==> config.mk <==
export PLATFORM = ihp-sg13g2
export DESIGN_NAME = gpio_ctrl_flat
export DESIGN_NICKNAME = d
export VERILOG_FILES = /design/src/rtl/gpio_ctrl_if.sv /design/src/rtl/gpio_ctrl.sv /design/src/flat_wrapper.sv
export SDC_FILE = /design/constraint.sdc
export NUM_CORES = 1
export LEC_CHECK = 0
export BUFFER_PORTS_ARGS = -buffer_cell sg13g2_buf_2
export CAP_MARGIN = 40
export CORE_AREA = 22 22 300 303
export CTS_CLUSTER_SIZE = 8
export DETAILED_ROUTE_END_ITERATION = 12
export DIE_AREA = 0 0 322 325
export GPL_TIMING_DRIVEN = 0
export RECOVER_POWER = 50
export SLEW_MARGIN = 5
export SYNTH_ARGS = -nofsm -noshare
export SYNTH_HDL_FRONTEND = slang
export SYNTH_SLANG_ARGS = --single-unit
==> constraint.sdc <==
create_clock -name clk -period 0.9 [get_ports clk]
set_input_delay 0 -clock clk [delete_from_list [all_inputs] [get_ports clk]]
set_output_delay 0 -clock clk [all_outputs]
set_load 0.01 [all_outputs]
==> src/rtl/gpio_ctrl_if.sv <==
// Data-memory bus bundle for gpio_ctrl: write strobe, word address, write data
// and the combinational read-data return path.
interface gpio_ctrl_if #(
    parameter int WIDTH = 32,
    parameter int CH_W  = 1
);
    logic              we;
    logic [CH_W+1:0]   a;
    logic [WIDTH-1:0]  wd;
    logic [WIDTH-1:0]  rd;

    modport master (output we, a, wd, input rd);
    modport slave  (input we, a, wd, output rd);
endinterface

==> src/rtl/gpio_ctrl.sv <==
// Memory-mapped GPIO controller: 2**CH_W channels of sync2 input, DOUT, IEN and W1C ISTAT.
// Optional macro GPIO_FALL_EDGE_EN adds a write-only per-bit ECFG edge-polarity register at offset 0.
module gpio_ctrl #(
    parameter int WIDTH = 32,
    parameter int CH_W  = 1
) (
    input  logic                          clk,
    input  logic                          rst,
    gpio_ctrl_if.slave                    bus,
    input  logic [(2**CH_W)*WIDTH-1:0]    gpi,
    output logic [(2**CH_W)*WIDTH-1:0]    gpo,
    output logic                          irq
);
    localparam int NCH = 2**CH_W;

    logic [NCH*WIDTH-1:0] sync1, sync2, prev;
    logic [WIDTH-1:0]     dout      [NCH];
    logic [WIDTH-1:0]     ien       [NCH];
    logic [WIDTH-1:0]     istat     [NCH];
    logic [WIDTH-1:0]     istat_nxt [NCH];
    logic [WIDTH-1:0]     edge_ev   [NCH];
    logic [WIDTH-1:0]     w1c_mask  [NCH];
`ifdef GPIO_FALL_EDGE_EN
    logic [WIDTH-1:0]     ecfg      [NCH];
`endif
    logic [1:0]           prime;
    logic                 primed;
    logic [CH_W-1:0]      sel_ch;
    logic [1:0]           sel_reg;
    logic [WIDTH-1:0]     rd_word;

    assign sel_ch  = bus.a[CH_W+1:2];
    assign sel_reg = bus.a[1:0];
    // Inputs already high at reset would look like edges until prev catches up.
    assign primed  = (prime == 2'd3);

    always_comb begin
        for (int c = 0; c < NCH; c++) begin
`ifdef GPIO_FALL_EDGE_EN
            edge_ev[c] = (sync2[c*WIDTH +: WIDTH] & ~prev[c*WIDTH +: WIDTH] & ~ecfg[c])
                       | (~sync2[c*WIDTH +: WIDTH] & prev[c*WIDTH +: WIDTH] & ecfg[c]);
`else
            edge_ev[c] = sync2[c*WIDTH +: WIDTH] & ~prev[c*WIDTH +: WIDTH];
`endif
            w1c_mask[c]  = (bus.we && sel_ch == CH_W'(c) && sel_reg == 2'd3) ? bus.wd : '0;
            istat_nxt[c] = (istat[c] & ~w1c_mask[c]) | (primed ? edge_ev[c] : '0);
        end
    end

    always_ff @(posedge clk) begin
        if (rst) begin
            sync1 <= '0;
            sync2 <= '0;
            prev  <= '0;
            prime <= 2'd0;
            for (int c = 0; c < NCH; c++) begin
                dout[c]  <= '0;
                ien[c]   <= '0;
                istat[c] <= '0;
`ifdef GPIO_FALL_EDGE_EN
                ecfg[c]  <= '0;
`endif
            end
        end else begin
            sync1 <= gpi;
            sync2 <= sync1;
            prev  <= sync2;
            if (!primed)
                prime <= prime + 2'd1;
            for (int c = 0; c < NCH; c++) begin
                if (bus.we && sel_ch == CH_W'(c)) begin
                    case (sel_reg)
`ifdef GPIO_FALL_EDGE_EN
                        2'd0:    ecfg[c] <= bus.wd;
`endif
                        2'd1:    dout[c] <= bus.wd;
                        2'd2:    ien[c]  <= bus.wd;
                        default: ;
                    endcase
                end
                istat[c] <= istat_nxt[c];
            end
        end
    end

    always_comb begin
        rd_word = '0;
        case (sel_reg)
            2'd0:    rd_word = sync2[int'(sel_ch)*WIDTH +: WIDTH];
            2'd1:    rd_word = dout[sel_ch];
            2'd2:    rd_word = ien[sel_ch];
            default: rd_word = istat[sel_ch];
        endcase
    end
    assign bus.rd = rd_word;

    always_comb begin
        irq = 1'b0;
        gpo = '0;
        for (int c = 0; c < NCH; c++) begin
            gpo[c*WIDTH +: WIDTH] = dout[c];
            irq = irq | (|(istat[c] & ien[c]));
        end
    end
endmodule

==> src/flat_wrapper.sv <==
// flat-port wrapper written by rule: the top's interface ports become plain ports
module gpio_ctrl_flat 
#(
    parameter int WIDTH = 32,
    parameter int CH_W  = 1
)
  (clk, rst, gpi, gpo, irq, bus_we, bus_a, bus_wd, bus_rd);
  gpio_ctrl_if #(.WIDTH(WIDTH), .CH_W(CH_W)) bus_i ();
  input  logic clk;
  input  logic rst;
  input  logic [(2**CH_W)*WIDTH-1:0] gpi;
  output logic [(2**CH_W)*WIDTH-1:0] gpo;
  output logic irq;
  input wire logic [$bits(bus_i.we)-1:0] bus_we;
  input wire logic [$bits(bus_i.a)-1:0] bus_a;
  input wire logic [$bits(bus_i.wd)-1:0] bus_wd;
  output wire logic [$bits(bus_i.rd)-1:0] bus_rd;
  assign bus_i.we = bus_we;
  assign bus_i.a = bus_a;
  assign bus_i.wd = bus_wd;
  assign bus_rd = bus_i.rd;
  gpio_ctrl #(.WIDTH(WIDTH), .CH_W(CH_W)) u_core (.clk(clk), .rst(rst), .bus(bus_i), .gpi(gpi), .gpo(gpo), .irq(irq));
endmodule
# --- Word-level counts from Yosys, hierarchy flattened ---
# Memory sizes are Yosys's and may differ from the RTL's.
# Index checks and enable logic that the tools add are counted.
# Widths: inputs -> output; s select.
totals:
  inputBits: 102
  n_memories: 3
  register_bits: 194
  output_inout_bits: 97
  word_cells: 68
  ram_bits: 192
memory_table:
  columns: ["name", "words", "width", "read_ports", "rd_ports_with_merged_regs", "wr", "line", "rtl"]
  rows:
  - ["u_core.dout", 2, 32, 3, 0, 2, "gpio_ctrl.sv:17", "logic [WIDTH-1:0] dout [NCH];"]
  - ["u_core.ien", 2, 32, 3, 0, 2, "gpio_ctrl.sv:18", "logic [WIDTH-1:0] ien [NCH];"]
  - ["u_core.istat", 2, 32, 3, 0, 2, "gpio_ctrl.sv:19", "logic [WIDTH-1:0] istat [NCH];"]
op_classes:
  shifts: 1
  n_reduce_logical: 7
  n_eq_ne: 4
  n_mux: 28
  bitwise_logic: 20
  addsub: 1
ops:
  columns: ["cell", "count"]
  rows:
  - ["$mux 32", 10]
  - ["$and 32x32->32", 6]
  - ["$not 32->32", 4]
  - ["$pmux 32 s3", 1]
  - ["$or 32x32->32", 2]
  - ["$reduce_or 32->1", 2]
  - ["$shiftx 64x7->32", 1]
  - ["$mux 1", 17]
  - ["$or 1x1->1", 7]
  - ["$eq 2x2->1 const B", 3]
  - ["$logic_and 1x1->1", 4]
  - ["$add 2x1->2 const B", 1]
  - ["$eq 2x1->1 const B", 1]
  - ["$logic_not 2->1", 1]
  - ["$not 1->1", 1]

# --- Depth between registers and ports, before layout ---
# Gate-level depths: netlist of run 1.
depth:
  ltp_word: 8
  depth_mapped: 7
  mapped_depth_nobuf: 4

# --- Least setup slack after synthesis of run 1 ---
# OpenSTA, ideal clock, no wires.
synth_timing:
  kind: "input port to flip-flop"
  startpoint: "in bus_a[1]"
  endpoint: "mem u_core.ien[1][29]"
  path_buffers: 3
  arrival_ps: 596
  required_time_ps: 772
  setup_time_ps: 128
  path_stages: 7
  path_slack_ps: 176
  cell_sequence: "buf_8 -> nor2b_2 -> nor2b_2 -> buf_8 -> buf_8 -> nand2_1 -> o21ai_1"
synth_rtl:
  columns: ["element", "line", "rtl"]
  rows:
  - ["from (decl)", "flat_wrapper.sv:15", "input wire logic [$bits(bus_i.a)-1:0] bus_a;"]
  - ["to (decl)", "gpio_ctrl.sv:18", null]

==> flow_metrics.py, run 1 <==
metrics = {
    "sta": {
        "final-hold-violation-count": 0,
        "hold_slack_ns": 0.115,
        "rsz0062_at_grt": "yes",
        "fin_skew_ns": 0.00997,
        "period_share_pct": 149,
        "tightest_slew_ns": 0.298,
        "layout_setup_ws_ns": -0.437,
        "setup_viol_count_final": 296,
        "post-route-min-period_ns": 1.34,
        "slew_violations": 0,
        "relSlewSlack_pct": 88.1,
        "fmax_mhz": 748,
        "drv_fanout": 0,
    },
    "clock_tree": {
        "cts_buffers": 58,
        "clkTransAtPathRegs_ns": 0.03,
        "cts_tree": "done",
        "clock_latency_ns": 0.29,
        "cts-root-buf": "buf_16",
        "clk_path_buf_depth": 3,
        "cts.htree.levels": 3,
        "clock-sinks": 386,
    },
    "grt": {
        "grt_max_degree": 9,
        "grt_pass1_vias": 13200,
        "gr-usage-all-layers_pct": 9.94,
        "grt_pass1_wl_um": 114000,
        "grt-ovfl-total": 0,
        "antenna_found_initial": 0,
    },
    "die": {
        "die_area_um2": 105000,
        "die_w_um": 322,
        "rows": 74,
        "initial_core_util_pct": 39.3,
        "pin_count": 199,
        "die_y_um": 325,
        "core_um2": 77700,
        "taps": 0,
    },
    "run": {
        "drv_cap": 0,
    },
    "synth": {
        "synth-compound-area-share_pct": 8.34,
        "synth_cell_types": 27,
        "yosysSeqAreaShare_pct": 61.8,
        "synth.area.mux_share_pct": 9.87,
        "ys_seq_elements": 386,
        "ys.warnings.count": 1,
        "synth_comb_area_leader": "simple AND/OR/NAND/NOR gates",
        "netlist_area_um2": 30600,
        "synth-xor-area-share_pct": 0,
        "synthCells": 1411,
        "syn_area_per_cell_um2": 21.7,
        "yosys.area_share.simple_pct": 16.4,
    },
    "detailed_routing": {
        "first_pass_iters": 5,
        "vias_per_cell": 5.69,
        "dr.first_iter.drc_count": 809,
        "drt-total-wl_um": 81300,
        "post_drt_wl_per_cell_um": 35.8,
        "remaining_drc_errors": 0,
        "vias": 12900,
        "ant_nets": 0,
    },
    "critical_path": {
        "max_stage_delay_ns": 0.23,
        "crit_buf_inv": 1,
        "critPathMaxFanout": 2,
        "arrival_ns": 1.34,
        "crit_family": "simple AND/OR/NAND/NOR gates",
        "cp-start-kind": "register",
        "reg2reg_slack_ns": -0.07,
        "cp-end-kind": "output port",
        "cp.required_ns": 0.90,
        "path_cells": "a22oi_1 -> nand4_1 -> nor4_2 -> nand2_2 -> buf_2",
        "criticalPathCategory": "reg -> out",
        "cp_slowest_cell": "nor4_2",
    },
    "layout": {
        "fill_cells": 4101,
        "num_antenna_cells": 0,
        "area_growth_pct": 36.7,
        "layout.nets": 2370,
        "mostFrequentLayoutCells": "386 x tiehi, 253 x dfrbpq_1, 196 x buf_2, 195 x nor2b_1, 192 x o21ai_1",
        "finalInstanceArea_um2": 41800,
        "layout_commonest_cell": "tiehi",
        "drive_gt1_share_pct": 22.4,
    },
    "placed_design": {
        "dpl_worst_slack_ns": -0.686,
        "gp_congestion": 0.518,
        "place_area_um2": 35800,
        "port_buffers": 196,
        "place_hpwl_um": 64800,
    },
    "outcome": {
        "status": "finished, violations left",
        "violations": "negative setup slack",
    },
    "power_and_ir_drop": {
        "peakVddDrop_mv": 19.9,
        "p_leak_uw": 2.56,
        "power.total_uw": 42700,
        "power_density_nw_per_um2": 1020,
    },
    "worst_hold_path": {
        "hp-class": "in -> reg",
    },
}
==> flip-flops by register name (all words and copies together), names as in the netlist <==
register / cells
u_core.sync2: 64
u_core.prev: 64
u_core.prime: 2
u_core.dout: 64
u_core.istat: 64
u_core.sync1: 64
u_core.ien: 64
==> final timing paths <==
check | from | to | depth (start not counted)
worst max-delay path | u_core.istat[1][22] | irq | 5
worst min-delay path | bus_a[1] | u_core.dout[0][31] | 6
worst max register to register | u_core.prime[0] | u_core.istat[1][28] | 6
worst min register to register | u_core.sync1[61] | u_core.sync2[61] | 1
==> synth_stat cells <==
cell type	n	area, um2
dfrbpq_1	386	18900
nor2b_1	194	1760
o21ai_1	192	1740
nand2_1	186	1350
nand2b_1	96	871
mux4_1	64	2440
buf_2	54	490
nand2_2	39	425
nand3b_1	33	419
a21o_1	32	406
a22oi_1	32	347
mux2_1	32	581
buf_1	27	196
buf_8	13	307
nand4_1	8	87.1
a21oi_1	6	54.4
buf_4	4	58.1
inv_1	2	10.9
nor2b_2	2	25.4
nor4_1	2	21.8
and2_1	1	9.07
and3_1	1	12.7
and4_1	1	14.5
inv_4	1	10.9
nand2b_2	1	14.5
nor3_2	1	16.3
tiehi	1	7.26
==> kinds of logic after synthesis <==
| group | after synthesis |
|---|---|
| AND/OR/NAND/NOR | 565 |
| flip-flops | 386 |
| AO/OA/AOI/OAI | 262 |
| buffers and inverters | 101 |
| multiplexers | 96 |
| other | 1 |
==> report_power, final <==
part | switching [uW] | internal, uW | total (uW)
Clock | 5290 | 10600 | 15900
Combinational | 1260 | 1390 | 2660
Sequential | 208 | 23900 | 24100
==> cell type report <==
cell class / count / area (um2) / area share (%)
flip-flops and latches: 386 / 19200 / 45.8
repair buffers: 412 / 4920 / 11.8
clock buffers: 66 / 2990 / 7.16
multi-input cells: 923 / 10600 / 25.4
plain buffers: 98 / 1300 / 3.12
tie cells: 386 / 2800 / 6.70
inverters: 3 / 21.8 / 0.0521
==> worst min-delay path, stage by stage <==
cell     delay, ns
buf_8         0.06
nor3_2        0.04
buf_2         0.09
buf_8         0.09
nand2_2       0.04
o21ai_1       0.05
==> routing by layer <==
metal	wire, um	track usage (%)
Metal3	36400	16.1
Metal2	41200	23.8
Metal4	3660	0.616
Metal5	18	0
==> per-stage QoR <==
| step | TNS [ns] | cells | util (%) |
|---|---|---|---|
| after detailed placement | -153.50 | 2085 | 46.1 |
| after global routing | -45.52 | 2274 | 53.8 |
| after CTS | -3.02 | 2264 | 53.4 |
| after floorplan | 0 | 1796 | - |
| final | -25.33 | 2274 | 53.8 |
| after global placement | -15.04 | 1992 | 45.2 |
==> repair_timing <==
| action | in CTS | in global routing |
|---|---|---|
| setup buffers | 16 | 11 |
| hold buffers | 97 | 0 |
| hold endpoints to repair | 255 | 0 |
| pin swaps | 9 | 20 |
| gates resized for setup | 270 | 53 |
| endpoints found under the setup margin | 282 | 256 |
No activity file was read; power rests on OpenSTA's default activity.
==> inputs of run 2 (changes only) <==
Settings changed: CORE_AREA 22 22 300 303 to 22 22 343 346, DIE_AREA 0 0 322 325 to 0 0 365 368.
==> flow_metrics.py, run 2 (synthesized netlist as in run 1, its figures left out) <==
metrics = {
    "layout": {
        "mostFrequentLayoutCells": "386 x tiehi, 255 x dfrbpq_1, 194 x nor2b_1, 192 x o21ai_1, 187 x buf_2",
        "drive_gt1_share_pct": 22.5,
        "layout.nets": 2364,
        "area_growth_pct": 36.1,
        "finalInstanceArea_um2": 41600,
        "fin_cells": 2268,
        "num_antenna_cells": 0,
        "layout_commonest_cell": "tiehi",
    },
    "placed_design": {
        "place_area_um2": 35800,
        "port_buffers": 196,
        "gp_congestion": 0.531,
        "placed_cells": 2085,
        "place_hpwl_um": 71000,
    },
    "die": {
        "initial_core_util_pct": 29.7,
        "taps": 0,
        "core_um2": 103000,
        "die_w_um": 365,
        "die_area_um2": 134000,
        "die_y_um": 368,
        "rows": 85,
        "pin_count": 199,
    },
    "worst_hold_path": {
        "whs_path_depth": 6,
        "worstHoldEndpoint": "u_core.dout[0][31]",
        "min_from": "bus_a[1]",
        "hp-class": "in -> reg",
    },
    "critical_path": {
        "max_stage_delay_ns": 0.22,
        "cp_slowest_cell": "nor4_2",
        "crit-reg2reg-capture": "u_core.istat[0][13]",
        "cp.required_ns": 0.90,
        "ff2ff_path_depth": 5,
        "criticalPathCategory": "reg -> out",
        "arrival_ns": 1.28,
        "cp-end-kind": "output port",
        "r2r-start": "u_core.prime[1]",
        "path_cells": "a22oi_1 -> nand4_1 -> nor4_2 -> nand2_2 -> buf_8",
        "cp-start-kind": "register",
        "critPathMaxFanout": 3,
        "reg2reg_slack_ns": -0.07,
    },
    "grt": {
        "grt-ovfl-total": 0,
        "gr-usage-all-layers_pct": 8.16,
        "antenna_found_initial": 0,
        "grt_pass1_wl_um": 119000,
        "grt_pass1_vias": 13100,
        "grt_max_degree": 9,
    },
    "power_and_ir_drop": {
        "p_leak_uw": 4.14,
        "netSwitchingFraction_pct": 15.8,
        "seqPwrFrac_pct": 56.5,
        "power.total_uw": 42600,
        "power_density_nw_per_um2": 1020,
        "peakVddDrop_mv": 20.6,
        "cell_internal_pwr_uw": 35900,
        "power.switching_uw": 6740,
        "p_clk_share_pct": 37.3,
        "combPwrFrac_pct": 6.2,
    },
    "detailed_routing": {
        "vias": 12900,
        "dr.first_iter.drc_count": 924,
        "drt-total-wl_um": 85800,
        "first_pass_iters": 5,
        "ant_nets": 0,
        "vias_per_cell": 5.68,
        "post_drt_wl_per_cell_um": 37.8,
        "remaining_drc_errors": 0,
    },
    "run": {
        "drv_cap": 0,
    },
    "sta": {
        "rsz0062_at_grt": "yes",
        "period_share_pct": 142,
        "fmax_mhz": 781,
        "post-route-min-period_ns": 1.28,
        "final.setup.tns_ns": -29.51,
        "relSlewSlack_pct": 85.6,
        "drv_fanout": 0,
        "tightest_slew_ns": 0.361,
        "slew_violations": 0,
        "layout_setup_ws_ns": -0.380,
        "fin_skew_ns": 0.00708,
        "final-hold-violation-count": 0,
        "setup_viol_count_final": 319,
    },
    "clock_tree": {
        "cts_buffers": 58,
        "clk_path_buf_depth": 3,
        "cts_tree": "done",
        "cts-root-buf": "buf_16",
        "clock-sinks": 386,
        "cts.htree.levels": 3,
        "clkTransAtPathRegs_ns": 0.03,
        "clock_latency_ns": 0.29,
    },
    "outcome": {
        "status": "finished, violations left",
        "violations": "negative setup slack",
    },
}
-- run 2: critical path, delay by kind of cell, from the launching register on --
family / cells / cell delay, ns
buffers and inverters: 1 / 0.11
AO/OA/AOI/OAI: 1 / 0.15
AND/OR/NAND/NOR: 3 / 0.53
flip-flops: 1 / 0.20
-- run 2: through the flow --
| stage | util, % | hold slack [ns] | setup WS [ns] |
|---|---|---|---|
| 2_1_floorplan | - | 0.0901 | 0.176 |
| 3_3_place_gp | 34.1 | 0.156 | -0.265 |
| 3_5_place_dp | 34.8 | 0.155 | -0.758 |
| 4_1_cts | 40.1 | 0.000673 | -0.429 |
| 5_1_grt | 40.4 | 0.0560 | -0.510 |
| 6_report | 40.4 | 0.0925 | -0.380 |
-- run 2: worst max path at each step --
| stage | cells past startpoint | slack (ns) | endpoint | from |
|---|---|---|---|---|
| 6_report | 5 | -0.38 | irq | u_core.ien[1][9] |
| 3_3_place_gp | 5 | -0.27 | irq | u_core.istat[1][9] |
| 4_1_cts | 5 | -0.43 | irq | u_core.istat[0][12] |
| 5_1_grt | 5 | -0.51 | irq | u_core.istat[0][12] |
| 2_1_floorplan | 7 | 0.18 | u_core.ien[1][29] | bus_a[1] |
| 3_5_place_dp | 8 | -0.76 | bus_rd[4] | bus_a[2] |
-- run 2: area by class of cell --
type | instances | area (um2)
plain buffers | 97 | 1210
clock buffers | 66 | 2990
fillers | 6144 | 61400
inverters | 3 | 21.8
multi-input cells | 923 | 10600
flip-flops and latches | 386 | 19100
tie cells | 386 | 2800
repair buffers | 407 | 4810
-- run 2: repair_timing --
| item | 4_1_cts | 5_1_grt |
|---|---|---|
| pin swaps | 23 | 12 |
| setup buffers | 12 | 10 |
| endpoints found under the setup margin | 271 | 222 |
| endpoints found under the hold margin | 256 | 0 |
| hold buffers | 96 | 0 |
| resized for setup | 243 | 75 |
-- run 2: power groups by stage --
| stage | logic, uW | clock network (uW) | registers [uW] |
|---|---|---|---|
| 4_1_cts | 2600 | 16000 | 24100 |
| 3_3_place_gp | 2040 | 0 | 24200 |
| 5_1_grt | 2860 | 16600 | 24100 |
| 3_5_place_dp | 2190 | 0 | 24200 |
| 2_1_floorplan | 1320 | 0 | 24100 |
| 6_report | 2660 | 15900 | 24100 |
-- run 2: per-layer routing --
metal,global-route usage (%),routed length [um]
Metal3,14.1,40500
Metal4,0,2800
Metal2,18.9,42200
Metal5,0.0458,279
